$ cat src/rtl/cpu_pkg.sv
// Shared CPU-side definitions used by the program loader and its word packer.
// The loader's optional checksum stage is selected with PROGRAM_LOADER_CHECKSUM_EN.
package cpu_pkg;

  localparam int LOADER_BYTE_W = 8;

  typedef enum logic [2:0] {
    IDLE,
    COUNT,
    DATA,
    WRITE,
    CSUM,
    DONE,
    ERROR
  } loader_state_t;

endpackage

$ cat src/rtl/word_packer.sv
// Packs stream bytes MSB-first into an instruction word and flags the byte
// that completes it, so the loader can schedule the memory write next cycle.
module word_packer
  import cpu_pkg::*;
#(
  parameter int INSTR_W = 16
) (
  input  logic                     clock,
  input  logic                     reset,
  input  logic                     clear,
  input  logic                     shift_en,
  input  logic [LOADER_BYTE_W-1:0] byte_in,
  output logic [INSTR_W-1:0]       word_next,
  output logic                     word_full
);

  localparam int BPW = INSTR_W / LOADER_BYTE_W;
  localparam int CW  = (BPW > 1) ? $clog2(BPW) : 1;

  logic [INSTR_W-1:0] word_q;
  logic [CW-1:0]      cnt_q;

  assign word_next = (word_q << LOADER_BYTE_W) | INSTR_W'(byte_in);
  assign word_full = shift_en && (cnt_q == CW'(BPW - 1));

  // The counter restarts once a word completes; the register keeps shifting
  // and the loader captures word_next on the completing byte.
  always_ff @(posedge clock) begin
    if (!reset || clear) begin
      word_q <= '0;
      cnt_q  <= '0;
    end else if (shift_en) begin
      word_q <= word_next;
      cnt_q  <= word_full ? '0 : cnt_q + 1'b1;
    end
  end

endmodule

$ cat src/rtl/program_loader.sv
// Byte-stream program loader: count byte, N MSB-first words, then (with
// PROGRAM_LOADER_CHECKSUM_EN defined) an XOR checksum byte. Holds the CPU while loading.
module program_loader
  import cpu_pkg::*;
#(
  parameter int ADDR_W  = 5,
  parameter int INSTR_W = 16
) (
  input  logic                     clock,
  input  logic                     reset,
  input  logic                     start,
  input  logic [LOADER_BYTE_W-1:0] rx_data,
  input  logic                     rx_valid,
  output logic                     rx_ready,
  output logic                     pm_write,
  output logic [ADDR_W-1:0]        pm_addr,
  output logic [INSTR_W-1:0]       pm_wdata,
  output logic                     cpu_hold,
  output logic                     busy,
  output logic                     done,
  output logic                     error,
  output logic [ADDR_W:0]          words_loaded
);

  localparam logic [8:0] MAX_WORDS = 9'(1 << ADDR_W);

  loader_state_t      state_q, state_d;
  logic [ADDR_W-1:0]  addr_q;
  logic [ADDR_W-1:0]  pm_addr_q;
  logic [INSTR_W-1:0] pm_wdata_q;
  logic [ADDR_W:0]    words_q;
  logic [ADDR_W:0]    count_q;
  logic [INSTR_W-1:0] word_next;
  logic               word_full;
  logic               start_ok;
  logic               count_ok;
  logic               last_word;

  assign start_ok  = start && (state_q inside {IDLE, DONE, ERROR});
  assign count_ok  = (rx_data != '0) && ({1'b0, rx_data} <= MAX_WORDS);
  assign last_word = ((words_q + 1'b1) == count_q);

  assign rx_ready     = (state_q inside {COUNT, DATA, CSUM});
  assign pm_write     = (state_q == WRITE);
  assign busy         = (state_q inside {COUNT, DATA, WRITE, CSUM});
  assign cpu_hold     = busy || (state_q == ERROR);
  assign done         = (state_q == DONE);
  assign error        = (state_q == ERROR);
  assign pm_addr      = pm_addr_q;
  assign pm_wdata     = pm_wdata_q;
  assign words_loaded = words_q;

  word_packer #(.INSTR_W(INSTR_W)) u_packer (
    .clock     (clock),
    .reset     (reset),
    .clear     (start_ok),
    .shift_en  ((state_q == DATA) && rx_valid),
    .byte_in   (rx_data),
    .word_next (word_next),
    .word_full (word_full)
  );

`ifdef PROGRAM_LOADER_CHECKSUM_EN
  logic [LOADER_BYTE_W-1:0] csum_q;

  // Running XOR over the count byte and every data byte of the frame.
  always_ff @(posedge clock) begin
    if (!reset || start_ok) begin
      csum_q <= '0;
    end else if ((state_q inside {COUNT, DATA}) && rx_valid) begin
      csum_q <= csum_q ^ rx_data;
    end
  end
`endif

  always_comb begin
    state_d = state_q;
    case (state_q)
      IDLE, DONE, ERROR: if (start) state_d = COUNT;
      COUNT: if (rx_valid) state_d = count_ok ? DATA : ERROR;
      DATA:  if (word_full) state_d = WRITE;
      WRITE: begin
        if (last_word) begin
`ifdef PROGRAM_LOADER_CHECKSUM_EN
          state_d = CSUM;
`else
          state_d = DONE;
`endif
        end else begin
          state_d = DATA;
        end
      end
`ifdef PROGRAM_LOADER_CHECKSUM_EN
      CSUM:  if (rx_valid) state_d = (rx_data == csum_q) ? DONE : ERROR;
`endif
      default: state_d = IDLE;
    endcase
  end

  // addr_q is the next write address; pm_addr_q/pm_wdata_q present the
  // current write and hold it afterwards.
  always_ff @(posedge clock) begin
    if (!reset) begin
      state_q    <= IDLE;
      addr_q     <= '0;
      pm_addr_q  <= '0;
      pm_wdata_q <= '0;
      words_q    <= '0;
      count_q    <= '0;
    end else begin
      state_q <= state_d;
      if (start_ok) begin
        addr_q    <= '0;
        pm_addr_q <= '0;
        words_q   <= '0;
      end
      if ((state_q == COUNT) && rx_valid) count_q <= rx_data[ADDR_W:0];
      if (word_full) begin
        pm_addr_q  <= addr_q;
        pm_wdata_q <= word_next;
      end
      if (state_q == WRITE) begin
        addr_q  <= addr_q + 1'b1;
        words_q <= words_q + 1'b1;
      end
    end
  end

endmodule

$ cat config.mk
export PLATFORM = asap7
export DESIGN_NAME = program_loader
export DESIGN_NICKNAME = d
export VERILOG_FILES = /design/src/rtl/cpu_pkg.sv /design/src/rtl/word_packer.sv /design/src/rtl/program_loader.sv
export SDC_FILE = /design/constraint.sdc
export NUM_CORES = 1
export LEC_CHECK = 0
export BUFFER_PORTS_ARGS = -buffer_cell BUFx2_ASAP7_75t_R
export CAP_MARGIN = 20
export CORE_MARGIN = 1.2
export CORE_UTILIZATION = 40
export CORNER = BC
export CTS_CLUSTER_DIAMETER = 25
export DETAILED_ROUTE_END_ITERATION = 6
export GPL_TIMING_DRIVEN = 0
export MAX_ROUTING_LAYER = M5
export PLACE_DENSITY = 0.68
export SETUP_SLACK_MARGIN = 40.0
export SLEW_MARGIN = 10
export SYNTH_ARGS = -nofsm -noshare
export SYNTH_HDL_FRONTEND = slang
export SYNTH_SLANG_ARGS = --single-unit
export TNS_END_PERCENT = 30
$ cat constraint.sdc
# times in ps, capacitances in fF
create_clock -name clock -period 219 [get_ports clock]
set_input_delay 43.8 -clock clock [delete_from_list [all_inputs] [get_ports clock]]
set_output_delay 43.8 -clock clock [all_outputs]
set_load 0.5 [all_outputs]
* Word-level counts from Yosys, hierarchy flattened
Index checks and enable logic that the tools add are counted.
** Storage, ports and cells
- Register bits after elaboration :: 50
- Output and inout bits :: 33
- Input bits :: 12
- Logic and storage cells :: 52
** Operators by class
- Add/subtract/negate cells :: 3
- Muxes and demuxes :: 12
- Reduce and logical (&&, ||, !) cells :: 17
- Equal/unequal tests :: 10
- Order comparisons :: 1
- Bitwise logic cells :: 1
** Operator list (count)
- bitwise OR 16 x 8 -> 16 bit :: 1
- two-way mux 3 bit :: 5
- two-way mux 5 bit :: 3
- two-way mux 6 bit :: 2
- case mux 3 bit (4 select lines) :: 1
- equality test 3 bit (second input constant) :: 3
- less-or-equal comparator 8 x 6 -> 1 bit (second input constant) :: 1
- nonzero test 8 bit :: 1
- adder 6 x 1 -> 6 bit (second input constant) :: 1
- equality test 3 x 2 -> 1 bit (second input constant) :: 2
- equality test 6 bit :: 1
- nonzero test 3 bit :: 2
- adder 5 x 1 -> 5 bit (second input constant) :: 1
- logical AND 1 bit :: 5
- != test 2 bit (second input constant) :: 2
- nonzero test 2 bit :: 2
- nonzero test 4 bit :: 1
- equality test 3 x 1 -> 1 bit (second input constant) :: 1
- zero test 3 bit :: 1
- AND reduction 3 bit :: 1
- OR reduction 3 bit :: 1
- logical OR 1 bit :: 2
- != test 2 x 1 -> 1 bit (second input constant) :: 1
- adder 1 bit (second input constant) :: 1
- other kinds (2) :: 2

* Depth between registers and ports, before layout
Gate-level depths: netlist of the first run.
- Depth after elaboration :: 5
- Mapped depth :: 8
- Gate-level depth less buffers :: 6

* Modules after synthesis
From an unflattened synthesis of the first run, not the netlist that was laid out.
** Second synthesis, totals
- Cell total of the unflattened synthesis :: 301
- Area, all modules :: 37.616 sq um
** By module, submodules not included
- program_loader :: seq. area each 11.956 sq um, area an instance 30.837 sq um, instances 1, cells an instance 245
- word_packer :: seq. area each 2.624 sq um, area an instance 6.780 sq um, instances 1, cells an instance 56

* Worst setup path before layout of the first run
OpenSTA, ideal clock, no wires.
- Kind :: register -> register
- Start :: register words_q[0] (netlist: words_loaded[0])
- End :: register state_q[2]
- Path buffers :: 0
- Setup time :: 15.1 ps
- Clock period less this slack :: 194.1 ps
- Data arrival time :: 179.0 ps
- Required time :: 203.9 ps
- Cell stages (with the launch flop) :: 6
- Setup slack :: 24.9 ps
- Cell sequence :: DFFHQNx1 OR4x2 XNOR2x2 OA21x2 AND5x1 OA31x2
** Between the ends
- Word-level cells in the longest chain between the ends :: 4
** RTL lines
- from (decl) :: RTL line program_loader.sv:31 : logic [ADDR_W:0] words_q;
- from (signal assigned) :: RTL line program_loader.sv:124 : words_q <= words_q + 1'b1;
- adder 6 x 1 -> 6 bit :: RTL line program_loader.sv:41 : assign last_word = ((words_q + 1'b1) == count_q);
- equality test 6 bit :: RTL line program_loader.sv:41
- two-way mux 3 bit :: RTL line program_loader.sv:83 : if (last_word) begin
- case mux 3 bit (4 select lines) :: RTL line program_loader.sv:78 : case (state_q)
- to (signal assigned) :: RTL line program_loader.sv:111 : state_q <= state_d;
- to (decl) :: RTL line program_loader.sv:27 : loader_state_t state_q, state_d;
No other way between the ends.
A chain may end at the register's enable or synchronous reset.

* Worst setup path after layout of the first run
- Start :: register state_q[0]
- End :: output port cpu_hold
** Between the ends
- Word-level cells in the longest chain between the ends :: 3
- Elaborated cells on any way between the ends :: 7
- Those cells by class :: eq/ne (5); reduce/logical (2)
** RTL lines
- equality test 3 x 1 -> 1 bit, or another cell as far along :: RTL line program_loader.sv:45 : assign busy = (state_q inside {COUNT, DATA, WRITE, CSUM});
- nonzero test 4 bit :: RTL line program_loader.sv:45
- logical OR 1 bit (*) :: RTL line program_loader.sv:46 : assign cpu_hold = busy || (state_q == ERROR);
- to (decl) :: RTL line program_loader.sv:18 : output logic cpu_hold,
Mark *: on every way between the ends. The rest lies on a longest branch, timed or not.

==> reports/qor.csv, run 1 <==
stage,metric,value,unit
yosys,most area-consuming cells after synthesis,"DFFHQNx1_ASAP7_75t_R 40%, OA211x2_ASAP7_75t_R 11%, NAND2x1_ASAP7_75t_R 7.7%",
yosys,sequential fraction of the synthesis area,40.3,%
die,die outline height,11.9,um
finish,proportion of layout cells with a drive suffix above 1,53.3,%
finish,post-route non-filler standard cell count,434,
clocking,buffer levels on the longest clock path,2,
finish,finished layout cell area,47.2,um2
timing,worst hold margin,19.1,ps
place,worst slack at placement,6.31,ps
yosys,top cell types by occurrence after synthesis,"50 x DFFHQNx1_ASAP7_75t_R, 38 x INVx1_ASAP7_75t_R, 35 x OA211x2_ASAP7_75t_R, 32 x NAND2x1_ASAP7_75t_R, 20 x OR3x1_ASAP7_75t_R",
clocking,TritonCTS clock tree,built,
timing,Slew HR,87.3,%
outcome,failing checks,negative setup slack,
drt,Iter 0 DRT Violations,77,
timing,Clock Skews,4.46,ps
finish,relative area change from synthesis to final layout,30.4,%
place,DP Wirelength,525,um
timing,worst slew pin tran,40.5,ps
timing,"Hold Violations, Final",0,
yosys,unique cell type count in the Yosys netlist,33,
yosys,Mapped Avg Cell Area,0.129,um2
grt,fraction of M3 tracks used by global routing,13.3,%
timing,count of final max-slew check failures,0,
place,instance area after placement,41.4,um2
grt,global-route total usage across every layer,8.38,%
grt,largest net degree at the start of global routing,17,
clocking,clock input transition at the sequential cells of the worst setup and hold paths,37,ps
finish,diode insertion count for antenna repair,0,
yosys,post-synthesis instance area,36.2,um2
drt,# DRC,0,
die,I/O pin total,45,
yosys,Synthesized Nets,292,
grt,via count of the first global-routing pass,2581,
timing,total negative slack,-16.6,ps
timing,time the final worst path needs with I/O delays and setup,230,ps
drt,wire length per cell,1.74,um
finish,final-layout fill cell count,454,
timing,final setup violating endpoints,2,
drt,number of nets still failing antenna checks after routing,0,
die,count of standard-cell rows,34,
hold_path,class of the tightest hold or removal check,input port to flip-flop,
grt,residual overflow from global routing,0,
worst_setup_path,kind of launch point of the worst setup path,flip-flop,
yosys,number of synthesis warnings,1,
yosys,number of register bits inferred by synthesis,50,
place,number of buffer cells added on primary ports,44,
place,placer's final routability congestion estimate,0.601,
timing,final worst-path cycle share,105,%
grt,global-route wire length before repair,1180,um
timing,PnR worst setup slack,-11.4,ps
grt,busiest layer in global routing,M2,
drt,routed via count,2763,
clocking,CTS HTree Levels,2,
die,Starting Density,41.7,%
die,area inside the core boundary,86.8,um2
drt,number of vias per cell,6.37,
clocking,total clock sinks,50,
die,Total Die Area,142,um2
grt,M2 demand-to-capacity share in global routing,14.0,%
yosys,dominant cell by count in the synthesized netlist,DFFHQNx1_ASAP7_75t_R,
yosys,cells after synthesis,280,
worst_setup_path,category of the most critical setup path,flip-flop to primary output,
power_and_ir_drop,power per unit of standard cell area,22300,nW/um2
worst_setup_path,worst-path fanout max,7,
place,placed insts,392,
power_and_ir_drop,leakage,36.5,nW
yosys,Main synth FF type,DFFHQNx1_ASAP7_75t_R,
drt,routed wire length,753,um
power_and_ir_drop,worst vdd ir,4.73,mV
grt,M4 Resource Use GR,1.67,%
drt,drt pass-1 iters,4,
yosys,fraction of registers with async set/reset,0,%
die,Die X-Extent,11.9,um
yosys,area fraction of the dominant cell type after synthesis,40.3,%
yosys,cell type with the largest total area after synthesis,DFFHQNx1_ASAP7_75t_R,
worst_setup_path,element type at the critical path end,primary output,
clocking,Skew-Pair Late Insertion Delay,44,ps
timing,maximum clock frequency,4.34,GHz
flow_run,Maximum Capacitance Violations,0,
clocking,Root Buffer,BUFx2_ASAP7_75t_R,
worst_setup_path,CP Data Required Time,175,ps
clocking,number of clock buffers inserted by TritonCTS,5,
finish,number of nets in the final layout,377,
worst_setup_path,CP arrival,187,ps
outcome,status,finished with violations,
timing,RSZ-0062 raised after global routing,true,
-- worst paths after layout --
path / startpoint / to / slack, ps / depth (start not counted)
setup / recovery: state_q[0] / cpu_hold / -11 / 6
hold / removal: rx_data[6] / u_packer.word_q[6] / 19 / 2
setup reg to reg: state_q[0] / pm_wdata[4] / 13 / 10
hold reg to reg: pm_addr[4] / pm_addr[4] / 47 / 2
-- through the flow --
| step | util [%] | total power [mW] |
|---|---|---|
| finish | 54.4 | 1.05 |
| global placement | 47.7 | 0.770 |
| CTS | 52.4 | 1.02 |
| detailed placement | 47.7 | 0.774 |
| global route | 54.4 | 1.08 |
| floorplan | - | 0.710 |
-- registers in the layout, indices dropped and copies added (netlist names) --
| signal | flops |
|---|---|
| addr_q | 5 |
| state_q | 3 |
| u_packer.cnt_q | 1 |
| count_q | 6 |
| words_loaded | 6 |
| u_packer.word_q | 8 |
| pm_wdata | 16 |
| pm_addr | 5 |
-- worst max-delay path, cell delays in order (launching register included) --
cell and delay [ps]:
DFFHQNx1_ASAP7_75t_R 42, BUFx6f_ASAP7_75t_R 18, OR2x2_ASAP7_75t_R 19, AND3x1_ASAP7_75t_R 12
AO21x2_ASAP7_75t_R 20, OR3x1_ASAP7_75t_R 19, BUFx3_ASAP7_75t_R 12
-- layout make-up --
cell class	instances	area (um2)	share of cell area (%)
inverter	41	1.98	4.20
clock buffer	6	0.481	1.02
timing repair buffer	78	7.04	14.9
clock inverter	2	0.394	0.834
tap	68	1.98	4.20
multi-input combinational	173	18.6	39.4
sequential	50	14.6	31.0
buffer	16	2.10	4.45
-- placed cells by master (no fill, tap or decap), types with 3 or more instances in the layout --
cell type | Yosys | layout
INVx3_ASAP7_75t_R | 1 | 6
XNOR2x2_ASAP7_75t_R | 9 | 9
AND2x2_ASAP7_75t_R | 6 | 5
OA21x2_ASAP7_75t_R | 13 | 13
AOI21x1_ASAP7_75t_R | 8 | 8
OA211x2_ASAP7_75t_R | 35 | 35
OAI21x1_ASAP7_75t_R | 3 | 3
INVx1_ASAP7_75t_R | 38 | 33
INVx2_ASAP7_75t_R | 2 | 3
OR3x1_ASAP7_75t_R | 20 | 20
AND4x1_ASAP7_75t_R | 3 | 3
OR2x2_ASAP7_75t_R | 4 | 3
DFFHQNx2_ASAP7_75t_R | 0 | 4
BUFx2_ASAP7_75t_R | 9 | 48
BUFx3_ASAP7_75t_R | 1 | 26
NOR2x2_ASAP7_75t_R | 4 | 5
AND3x1_ASAP7_75t_R | 11 | 10
DFFHQNx1_ASAP7_75t_R | 50 | 46
BUFx6f_ASAP7_75t_R | 4 | 23
AO21x1_ASAP7_75t_R | 11 | 9
NAND2x1_ASAP7_75t_R | 32 | 30
-- cells by family (layout without fill, tap and decap cells) --
kind of cell    count (synthesis)  count (layout)  share of synthesized area (%)
flops                          50              50                           40.3
simple gates                   88              88                           22.5
compound gates                 74              74                           22.9
buf+inv                        57             143                           9.42
xor+xnor                       11              11                           4.91
-- routing by layer --
layer / vias up / routed length, um
M1: 1112 / -
M2: 1475 / 290
M3: 145 / 368
M4: 31 / 58
M5: 0 / 35
M6: 0 / 0
M7: - / 0
-- what timing repair did --
action	4_1_cts	5_1_grt
setup buffers	24	7
hold buffers	0	0
resized for setup	32	29
gates cloned	2	1
setup endpoints to repair	48	54
pin swaps	34	35
endpoints found under the hold margin	0	0
-- power breakdown --
group | internal [mW] | total, mW | leakage, nW | switching (mW)
Combinational | 0.261 | 0.478 | 27.6 | 0.217
Clock | 0.0502 | 0.172 | 0.447 | 0.122
Sequential | 0.387 | 0.404 | 8.42 | 0.0173
Total | 0.698 | 1.05 | 36.5 | 0.356
No activity file was read; power rests on OpenSTA's default activity.
==> run 2, diff against run 1 <==
--- a/config.mk
+++ b/config.mk
@@ -13,7 +13,6 @@
 export CTS_CLUSTER_DIAMETER = 25
 export DETAILED_ROUTE_END_ITERATION = 6
 export GPL_TIMING_DRIVEN = 0
-export MAX_ROUTING_LAYER = M5
 export PLACE_DENSITY = 0.68
 export SETUP_SLACK_MARGIN = 40.0
 export SLEW_MARGIN = 10
==> run 2 against run 1 <==
- the flow still finishes with violations (negative setup slack)
- sequential power barely moved
- core utilization fell by 0.45 points
- sequential share of layout area rose by 0.26 points
- maximum frequency fell by 0.33%
- sequential cell count did not move
- first-iteration DRC count rose by 9.1%
- total power fell by 2.1%
- critical endpoint unchanged
==> reports/qor.csv, run 2 (synthesis gave the netlist of run 1 again) <==
stage,metric,value,unit
worst_setup_path,kind of launch point of the worst setup path,flip-flop,
finish,flip-flop count of the largest register after layout,16,
die,area inside the core boundary,86.8,um2
timing,final worst-path cycle share,106,%
grt,largest net degree at the start of global routing,17,
finish,"most common cell after layout, fill and taps aside",BUFx2_ASAP7_75t_R,
finish,relative area change from synthesis to final layout,29.3,%
finish,diode insertion count for antenna repair,0,
finish,final-layout fill cell count,450,
drt,# DRC,0,
clocking,Skew-Pair Late Insertion Delay,44,ps
timing,RSZ-0062 raised after global routing,true,
power_and_ir_drop,leakage,36.0,nW
timing,worst slew pin tran,40.9,ps
drt,wire length per cell,1.74,um
power_and_ir_drop,worst vdd ir,4.57,mV
grt,global-route total usage across every layer,6.43,%
power_and_ir_drop,Internal Dissipation,0.682,mW
worst_setup_path,"Buf+Inv Stages, Crit Path",2,
worst_setup_path,category of the most critical setup path,flip-flop to primary output,
die,count of standard-cell rows,34,
worst_setup_path,number of cells on the critical path,6,
place,placer's final routability congestion estimate,0.559,
worst_setup_path,CP arrival,187,ps
die,Total Die Area,142,um2
outcome,failing checks,negative setup slack,
power_and_ir_drop,Net Sw Frac,33.9,%
grt,global-route wire length before repair,1180,um
clocking,clock input transition at the sequential cells of the worst setup and hold paths,38,ps
finish,post-layout utilization of the core,53.9,%
worst_setup_path,CP top delay family,simple AND/OR/NAND/NOR gates,
hold_path,class of the tightest hold or removal check,input port to flip-flop,
flow_run,Maximum Capacitance Violations,0,
drt,number of nets still failing antenna checks after routing,0,
place,DP Wirelength,525,um
worst_setup_path,worst-path fanout max,8,
drt,routed wire length,750,um
worst_setup_path,Worst R2R Start,state_q[0],
clocking,CTS HTree Levels,2,
worst_setup_path,CP max stage delay,42,ps
worst_setup_path,library cell contributing the largest single delay on the critical path,DFFHQNx1_ASAP7_75t_R,
timing,total negative slack,-18.1,ps
timing,PnR worst setup slack,-12.2,ps
worst_setup_path,CP Data Required Time,175,ps
power_and_ir_drop,part of the total power dissipated in combinational logic,44.1,%
clocking,total clock sinks,50,
drt,Iter 0 DRT Violations,84,
hold_path,Hold Path Cell Cnt,2,
timing,Slew HR,87.2,%
grt,via count of the first global-routing pass,2581,
clocking,hold buffers post-CTS,0,
timing,maximum clock frequency,4.33,GHz
timing,count of final max-slew check failures,0,
finish,area of the multi-input gates,18.5,um2
worst_setup_path,source of the critical timing path,state_q[0],
die,Die X-Extent,11.9,um
worst_setup_path,"Cell Chain, Critical Path",BUFx6f > OR2x2 > AND3x1 > AO21x2 > OR3x1 > BUFx3,
hold_path,worst min-delay path startpoint,rx_data[6],
timing,Clock Skews,4.43,ps
drt,routed via count,2792,
finish,Sequential Area,14.6,um2
die,I/O pin total,45,
place,placed insts,392,
place,number of buffer cells added on primary ports,44,
clocking,TritonCTS clock tree,built,
finish,number of nets in the final layout,374,
power_and_ir_drop,power per unit of standard cell area,22000,nW/um2
clocking,buffer levels on the longest clock path,2,
outcome,status,finished with violations,
timing,"Hold Violations, Final",0,
grt,residual overflow from global routing,0,
drt,number of vias per cell,6.48,
clocking,Root Buffer,BUFx2_ASAP7_75t_R,
power_and_ir_drop,share of total power in sequential cells,39.2,%
worst_setup_path,reg2reg path depth,10,
timing,time the final worst path needs with I/O delays and setup,231,ps
timing,final setup violating endpoints,2,
power_and_ir_drop,power dissipated by switching net loads,0.350,mW
clocking,number of clock buffers inserted by TritonCTS,5,
die,Starting Density,41.7,%
finish,post-route non-filler standard cell count,431,
finish,proportion of layout cells with a drive suffix above 1,52.6,%
die,die outline height,11.9,um
finish,"commonest cells after routing, fill and taps aside","48 x BUFx2_ASAP7_75t_R, 46 x DFFHQNx1_ASAP7_75t_R, 35 x OA211x2_ASAP7_75t_R",
drt,drt pass-1 iters,4,
worst_setup_path,element type at the critical path end,primary output,
power_and_ir_drop,clock network fraction of design power,16.7,%
[run 2: layout make-up]
cell class | instances | share of cell area (%)
clock buffer | 6 | 1.03
sequential | 50 | 31.3
tap | 68 | 4.24
clock inverter | 2 | 0.841
buffer | 16 | 4.49
inverter | 41 | 4.27
timing repair buffer | 75 | 14.4
multi-input combinational | 173 | 39.4
[run 2: through the flow]
stage	instance area [um2]	total power [mW]	hold WS [ps]	setup slack, ps
after floorplan	36.2	0.710	43.5	28.2
after global placement	41.4	0.770	44.9	7.10
after detailed placement	41.4	0.774	45.3	6.39
after CTS	45.4	1.01	19.3	-13.4
after global routing	46.8	1.06	17.2	-18.1
final	46.8	1.03	18.7	-12.2
[run 2: routing by layer]
layer / routed length, um / up-vias / track usage (%) / share of wire (%)
M1: - / 1106 / - / -
M2: 288 / 1515 / 13.7 / 38
M3: 366 / 138 / 13.4 / 49
M4: 62 / 33 / 1.87 / 8.3
M5: 32 / 0 / 2.14 / 4.3
M6: 0 / 0 / 0 / 0
M7: 0 / - / 0 / 0
[run 2: path summary, 6_finish.rpt]
path                              to  slack [ps]
setup / recovery            cpu_hold         -12
setup reg to reg         pm_wdata[4]          12
hold reg to reg           pm_addr[4]          47
hold / removal    u_packer.word_q[6]          19
[run 2: power groups by stage]
stage	clock network [mW]	logic, mW	registers, mW
after CTS	0.172	0.433	0.404
after global placement	0	0.351	0.419
after global routing	0.184	0.470	0.406
after floorplan	0	0.292	0.417
after detailed placement	0	0.354	0.420
final	0.173	0.455	0.404
[run 2: repair_timing]
item / in CTS / in global routing
cloned: 2 / 1
pin swaps: 34 / 35
setup endpoints to repair: 48 / 56
setup buffers: 23 / 5
gates resized for setup: 35 / 28
==> run 3, diff against run 2 <==
--- a/config.mk
+++ b/config.mk
@@ -18,5 +18,7 @@
 export SLEW_MARGIN = 10
 export SYNTH_ARGS = -nofsm -noshare
 export SYNTH_HDL_FRONTEND = slang
+export SYNTH_HIERARCHICAL = 1
+export SYNTH_MINIMUM_KEEP_SIZE = 0
 export SYNTH_SLANG_ARGS = --single-unit
 export TNS_END_PERCENT = 30
==> run 3 against run 2 <==
- the run still ends with negative setup slack unresolved
- non-clock buffer count is 7 lower
- routed wire length is 5.3% lower
- total power is 0.63% lower
- synthesized cell count is 7.5% higher
- count of clock-buffer cells in the layout is 1 lower
- die area is 3.1% higher
- maximum frequency is 6.0% lower
- combinational power is 3% lower
- first-iteration DRC count is 42% lower
- via count is 5.2% lower
- core utilization is 3.5 points lower
- sequential power hardly changed
- largest cell class unchanged
- highest routed layer unchanged
==> reports/qor.csv, run 3 <==
stage,metric,value,unit
finish,proportion of layout cells with a drive suffix above 1,49.6,%
power_and_ir_drop,leakage,32.4,nW
die,Total Die Area,146,um2
finish,diode insertion count for antenna repair,0,
grt,global-route total usage across every layer,6.02,%
grt,residual overflow from global routing,0,
power_and_ir_drop,share of total power in sequential cells,39.2,%
timing,count of final max-slew check failures,0,
clocking,buffer levels on the longest clock path,2,
die,Starting Density,41.4,%
worst_setup_path,kind of launch point of the worst setup path,flip-flop,
yosys,"post-synthesis share of cell area spent on and, or, nand and nor gates",22.1,%
yosys,Main synth FF type,DFFHQNx1_ASAP7_75t_R,
yosys,dominant cell by count in the synthesized netlist,DFFHQNx1_ASAP7_75t_R,
power_and_ir_drop,power per unit of standard cell area,22300,nW/um2
outcome,failing checks,negative setup slack,
worst_setup_path,category of the most critical setup path,flip-flop to flip-flop,
yosys,most area-consuming cells after synthesis,"DFFHQNx1_ASAP7_75t_R 39%, OA211x2_ASAP7_75t_R 11%, NAND2x1_ASAP7_75t_R 6.3%",
clocking,total clock sinks,50,
clocking,TritonCTS clock tree,built,
power_and_ir_drop,Internal Dissipation,0.673,mW
place,placed insts,415,
drt,number of nets still failing antenna checks after routing,0,
drt,drt pass-1 iters,3,
finish,relative area change from synthesis to final layout,21.9,%
yosys,Mapped Avg Cell Area,0.125,um2
hold_path,class of the tightest hold or removal check,input port to flip-flop,
timing,final worst-path cycle share,112,%
grt,largest net degree at the start of global routing,19,
die,count of standard-cell rows,35,
outcome,status,finished with violations,
die,area inside the core boundary,90.8,um2
yosys,cell type with the largest total area after synthesis,DFFHQNx1_ASAP7_75t_R,
timing,Slew HR,85.4,%
yosys,fraction of registers with async set/reset,0,%
drt,routed wire length,710,um
yosys,largest family of logic cells by synthesized area,simple AND/OR/NAND/NOR gates,
timing,maximum clock frequency,4.07,GHz
place,placer's final routability congestion estimate,0.539,
worst_setup_path,worst-path fanout max,4,
worst_setup_path,CP Data Required Time,258,ps
timing,final setup violating endpoints,26,
flow_run,Maximum Capacitance Violations,0,
power_and_ir_drop,clock network fraction of design power,17.7,%
yosys,number of register bits inferred by synthesis,50,
die,die outline height,12.1,um
finish,area of the multi-input gates,18.8,um2
timing,"Hold Violations, Final",0,
yosys,number of synthesis warnings,33,
die,Die X-Extent,12.1,um
grt,busiest layer in global routing,M2,
yosys,fraction of the mapped netlist area in compound gates,22.1,%
clocking,CTS HTree Levels,2,
finish,Sequential Area,14.6,um2
yosys,sequential fraction of the synthesis area,38.8,%
place,DP Wirelength,531,um
timing,Clock Skews,5.42,ps
timing,RSZ-0062 raised after global routing,true,
drt,wire length per cell,1.62,um
power_and_ir_drop,worst vdd ir,6.98,mV
clocking,Root Buffer,BUFx2_ASAP7_75t_R,
drt,routed via count,2648,
place,number of buffer cells added on primary ports,44,
yosys,"arithmetic-cell share of the synthesized area counting full adders, half adders and majority gates",0,%
grt,fraction of M3 tracks used by global routing,12.0,%
clocking,clock input transition at the sequential cells of the worst setup and hold paths,40,ps
finish,post-route non-filler standard cell count,437,
drt,number of vias per cell,6.06,
worst_setup_path,CP arrival,285,ps
timing,time the final worst path needs with I/O delays and setup,246,ps
grt,global-route wire length before repair,1170,um
timing,worst slew pin tran,46.7,ps
grt,M4 Resource Use GR,1.32,%
finish,flip-flop count of the largest register after layout,16,
grt,M2 demand-to-capacity share in global routing,13.6,%
clocking,Skew-Pair Late Insertion Delay,45,ps
power_and_ir_drop,Net Sw Frac,34.4,%
worst_setup_path,element type at the critical path end,flip-flop,
finish,"commonest cells after routing, fill and taps aside","61 x BUFx2_ASAP7_75t_R, 49 x DFFHQNx1_ASAP7_75t_R, 41 x INVx1_ASAP7_75t_R",
yosys,cells after synthesis,301,
drt,Iter 0 DRT Violations,49,
timing,PnR worst setup slack,-27.0,ps
die,I/O pin total,45,
grt,via count of the first global-routing pass,2529,
finish,final-layout fill cell count,499,
clocking,number of clock buffers inserted by TritonCTS,5,
yosys,Synthesized Nets,313,
yosys,xor and xnor area share after synthesis,4.81,%
yosys,post-synthesis instance area,37.6,um2
drt,# DRC,0,
yosys,area fraction of the dominant cell type after synthesis,38.8,%
finish,number of nets in the final layout,378,
yosys,unique cell type count in the Yosys netlist,34,
yosys,top cell types by occurrence after synthesis,"50 x DFFHQNx1_ASAP7_75t_R, 47 x INVx1_ASAP7_75t_R, 35 x OA211x2_ASAP7_75t_R, 27 x NAND2x1_ASAP7_75t_R, 18 x BUFx2_ASAP7_75t_R",
finish,"most common cell after layout, fill and taps aside",BUFx2_ASAP7_75t_R,
power_and_ir_drop,power dissipated by switching net loads,0.352,mW
power_and_ir_drop,part of the total power dissipated in combinational logic,43.1,%
finish,post-layout utilization of the core,50.5,%
-- run 3: cell types whose count changed after synthesis, moves of 3 or more --
cell                 before  now
NOR2x1_ASAP7_75t_R        3   16
BUFx2_ASAP7_75t_R         9   18
INVx1_ASAP7_75t_R        38   47
OR3x1_ASAP7_75t_R        20   11
AND2x2_ASAP7_75t_R        6   13
NAND2x1_ASAP7_75t_R      32   27
OAI21x1_ASAP7_75t_R       3    8
NOR2x2_ASAP7_75t_R        4    0
AOI21x1_ASAP7_75t_R       8    5
-- run 3: cell type report --
class                   count  area share (%)
repair buffers             58            9.85
well taps                  70            4.45
clock inverters             3           0.763
plain buffers              26            6.17
clock buffers               5           0.795
multi-input cells         176            41.0
inverters                  49            5.18
flip-flops and latches     50            31.8
-- run 3: path summary, 6_finish.rpt --
| kind | startpoint | to | slack, ps | cells after the start |
|---|---|---|---|---|
| min | reset | u_packer/cnt_q | 17 | 2 |
| max reg2reg | state_q[1] | state_q[0] | -27 | 13 |
| max | state_q[1] | state_q[0] | -27 | 13 |
| min reg2reg | u_packer/word_q[5] | pm_wdata[13] | 51 | 2 |
-- run 3: worst max-delay path, cell delays in order, from the launching register on --
cell	delay [ps]
DFFHQNx1_ASAP7_75t_R	43
BUFx6f_ASAP7_75t_R	17
INVx4_ASAP7_75t_R	6
AND2x4_ASAP7_75t_R	13
AND3x1_ASAP7_75t_R	20
BUFx6f_ASAP7_75t_R	14
BUFx12f_ASAP7_75t_R	11
AND2x4_ASAP7_75t_R	14
INVx2_ASAP7_75t_R	5
AO21x1_ASAP7_75t_R	14
AO32x1_ASAP7_75t_R	29
AO21x1_ASAP7_75t_R	19
XNOR2x2_ASAP7_75t_R	20
OA21x2_ASAP7_75t_R	14
-- run 3: cell families after synthesis --
logic type / after synthesis
xor gates and xnor gates: 11
buffers and inverters: 75
DFF: 50
and+or+nand+nor: 91
AOI/OAI and AO/OA: 74
-- run 3: per-stage QoR --
step / instance area [um2] / hold WS [ps] / setup WS, ps / TNS, ps / power (mW)
3_5_place_dp: 43.0 / 51.1 / -48.5 / -823 / 0.784
2_1_floorplan: 37.8 / 43.8 / -39.2 / -438 / 0.721
4_1_cts: 45.5 / 14.9 / -25.8 / -244 / 1.01
5_1_grt: 45.9 / 15.7 / -33.2 / -424 / 1.06
3_3_place_gp: 43.0 / 50.3 / -49.0 / -824 / 0.781
6_report: 45.9 / 17.3 / -27.0 / -260 / 1.03
-- run 3: power by group through the flow --
stage | combinational (mW) | clock [mW] | sequential (mW)
3_5_place_dp | 0.366 | 0 | 0.417
2_1_floorplan | 0.305 | 0 | 0.416
4_1_cts | 0.426 | 0.182 | 0.402
5_1_grt | 0.460 | 0.191 | 0.404
6_report | 0.442 | 0.181 | 0.402
3_3_place_gp | 0.364 | 0 | 0.417
-- run 3: what timing repair did --
| item | 4_1_cts | 5_1_grt |
|---|---|---|
| hold buffers | 0 | 0 |
| gates resized for setup | 22 | 10 |
| setup buffers | 12 | 2 |
| pin swaps | 12 | 7 |
| endpoints found under the setup margin | 55 | 56 |
-- run 3: per-layer routing --
layer  up-vias  wire length (um)
M7           -                 0
M6           0                 0
M5           0                32
M4          35                47
M3         114               348
M2        1396               282
M1        1103                 -
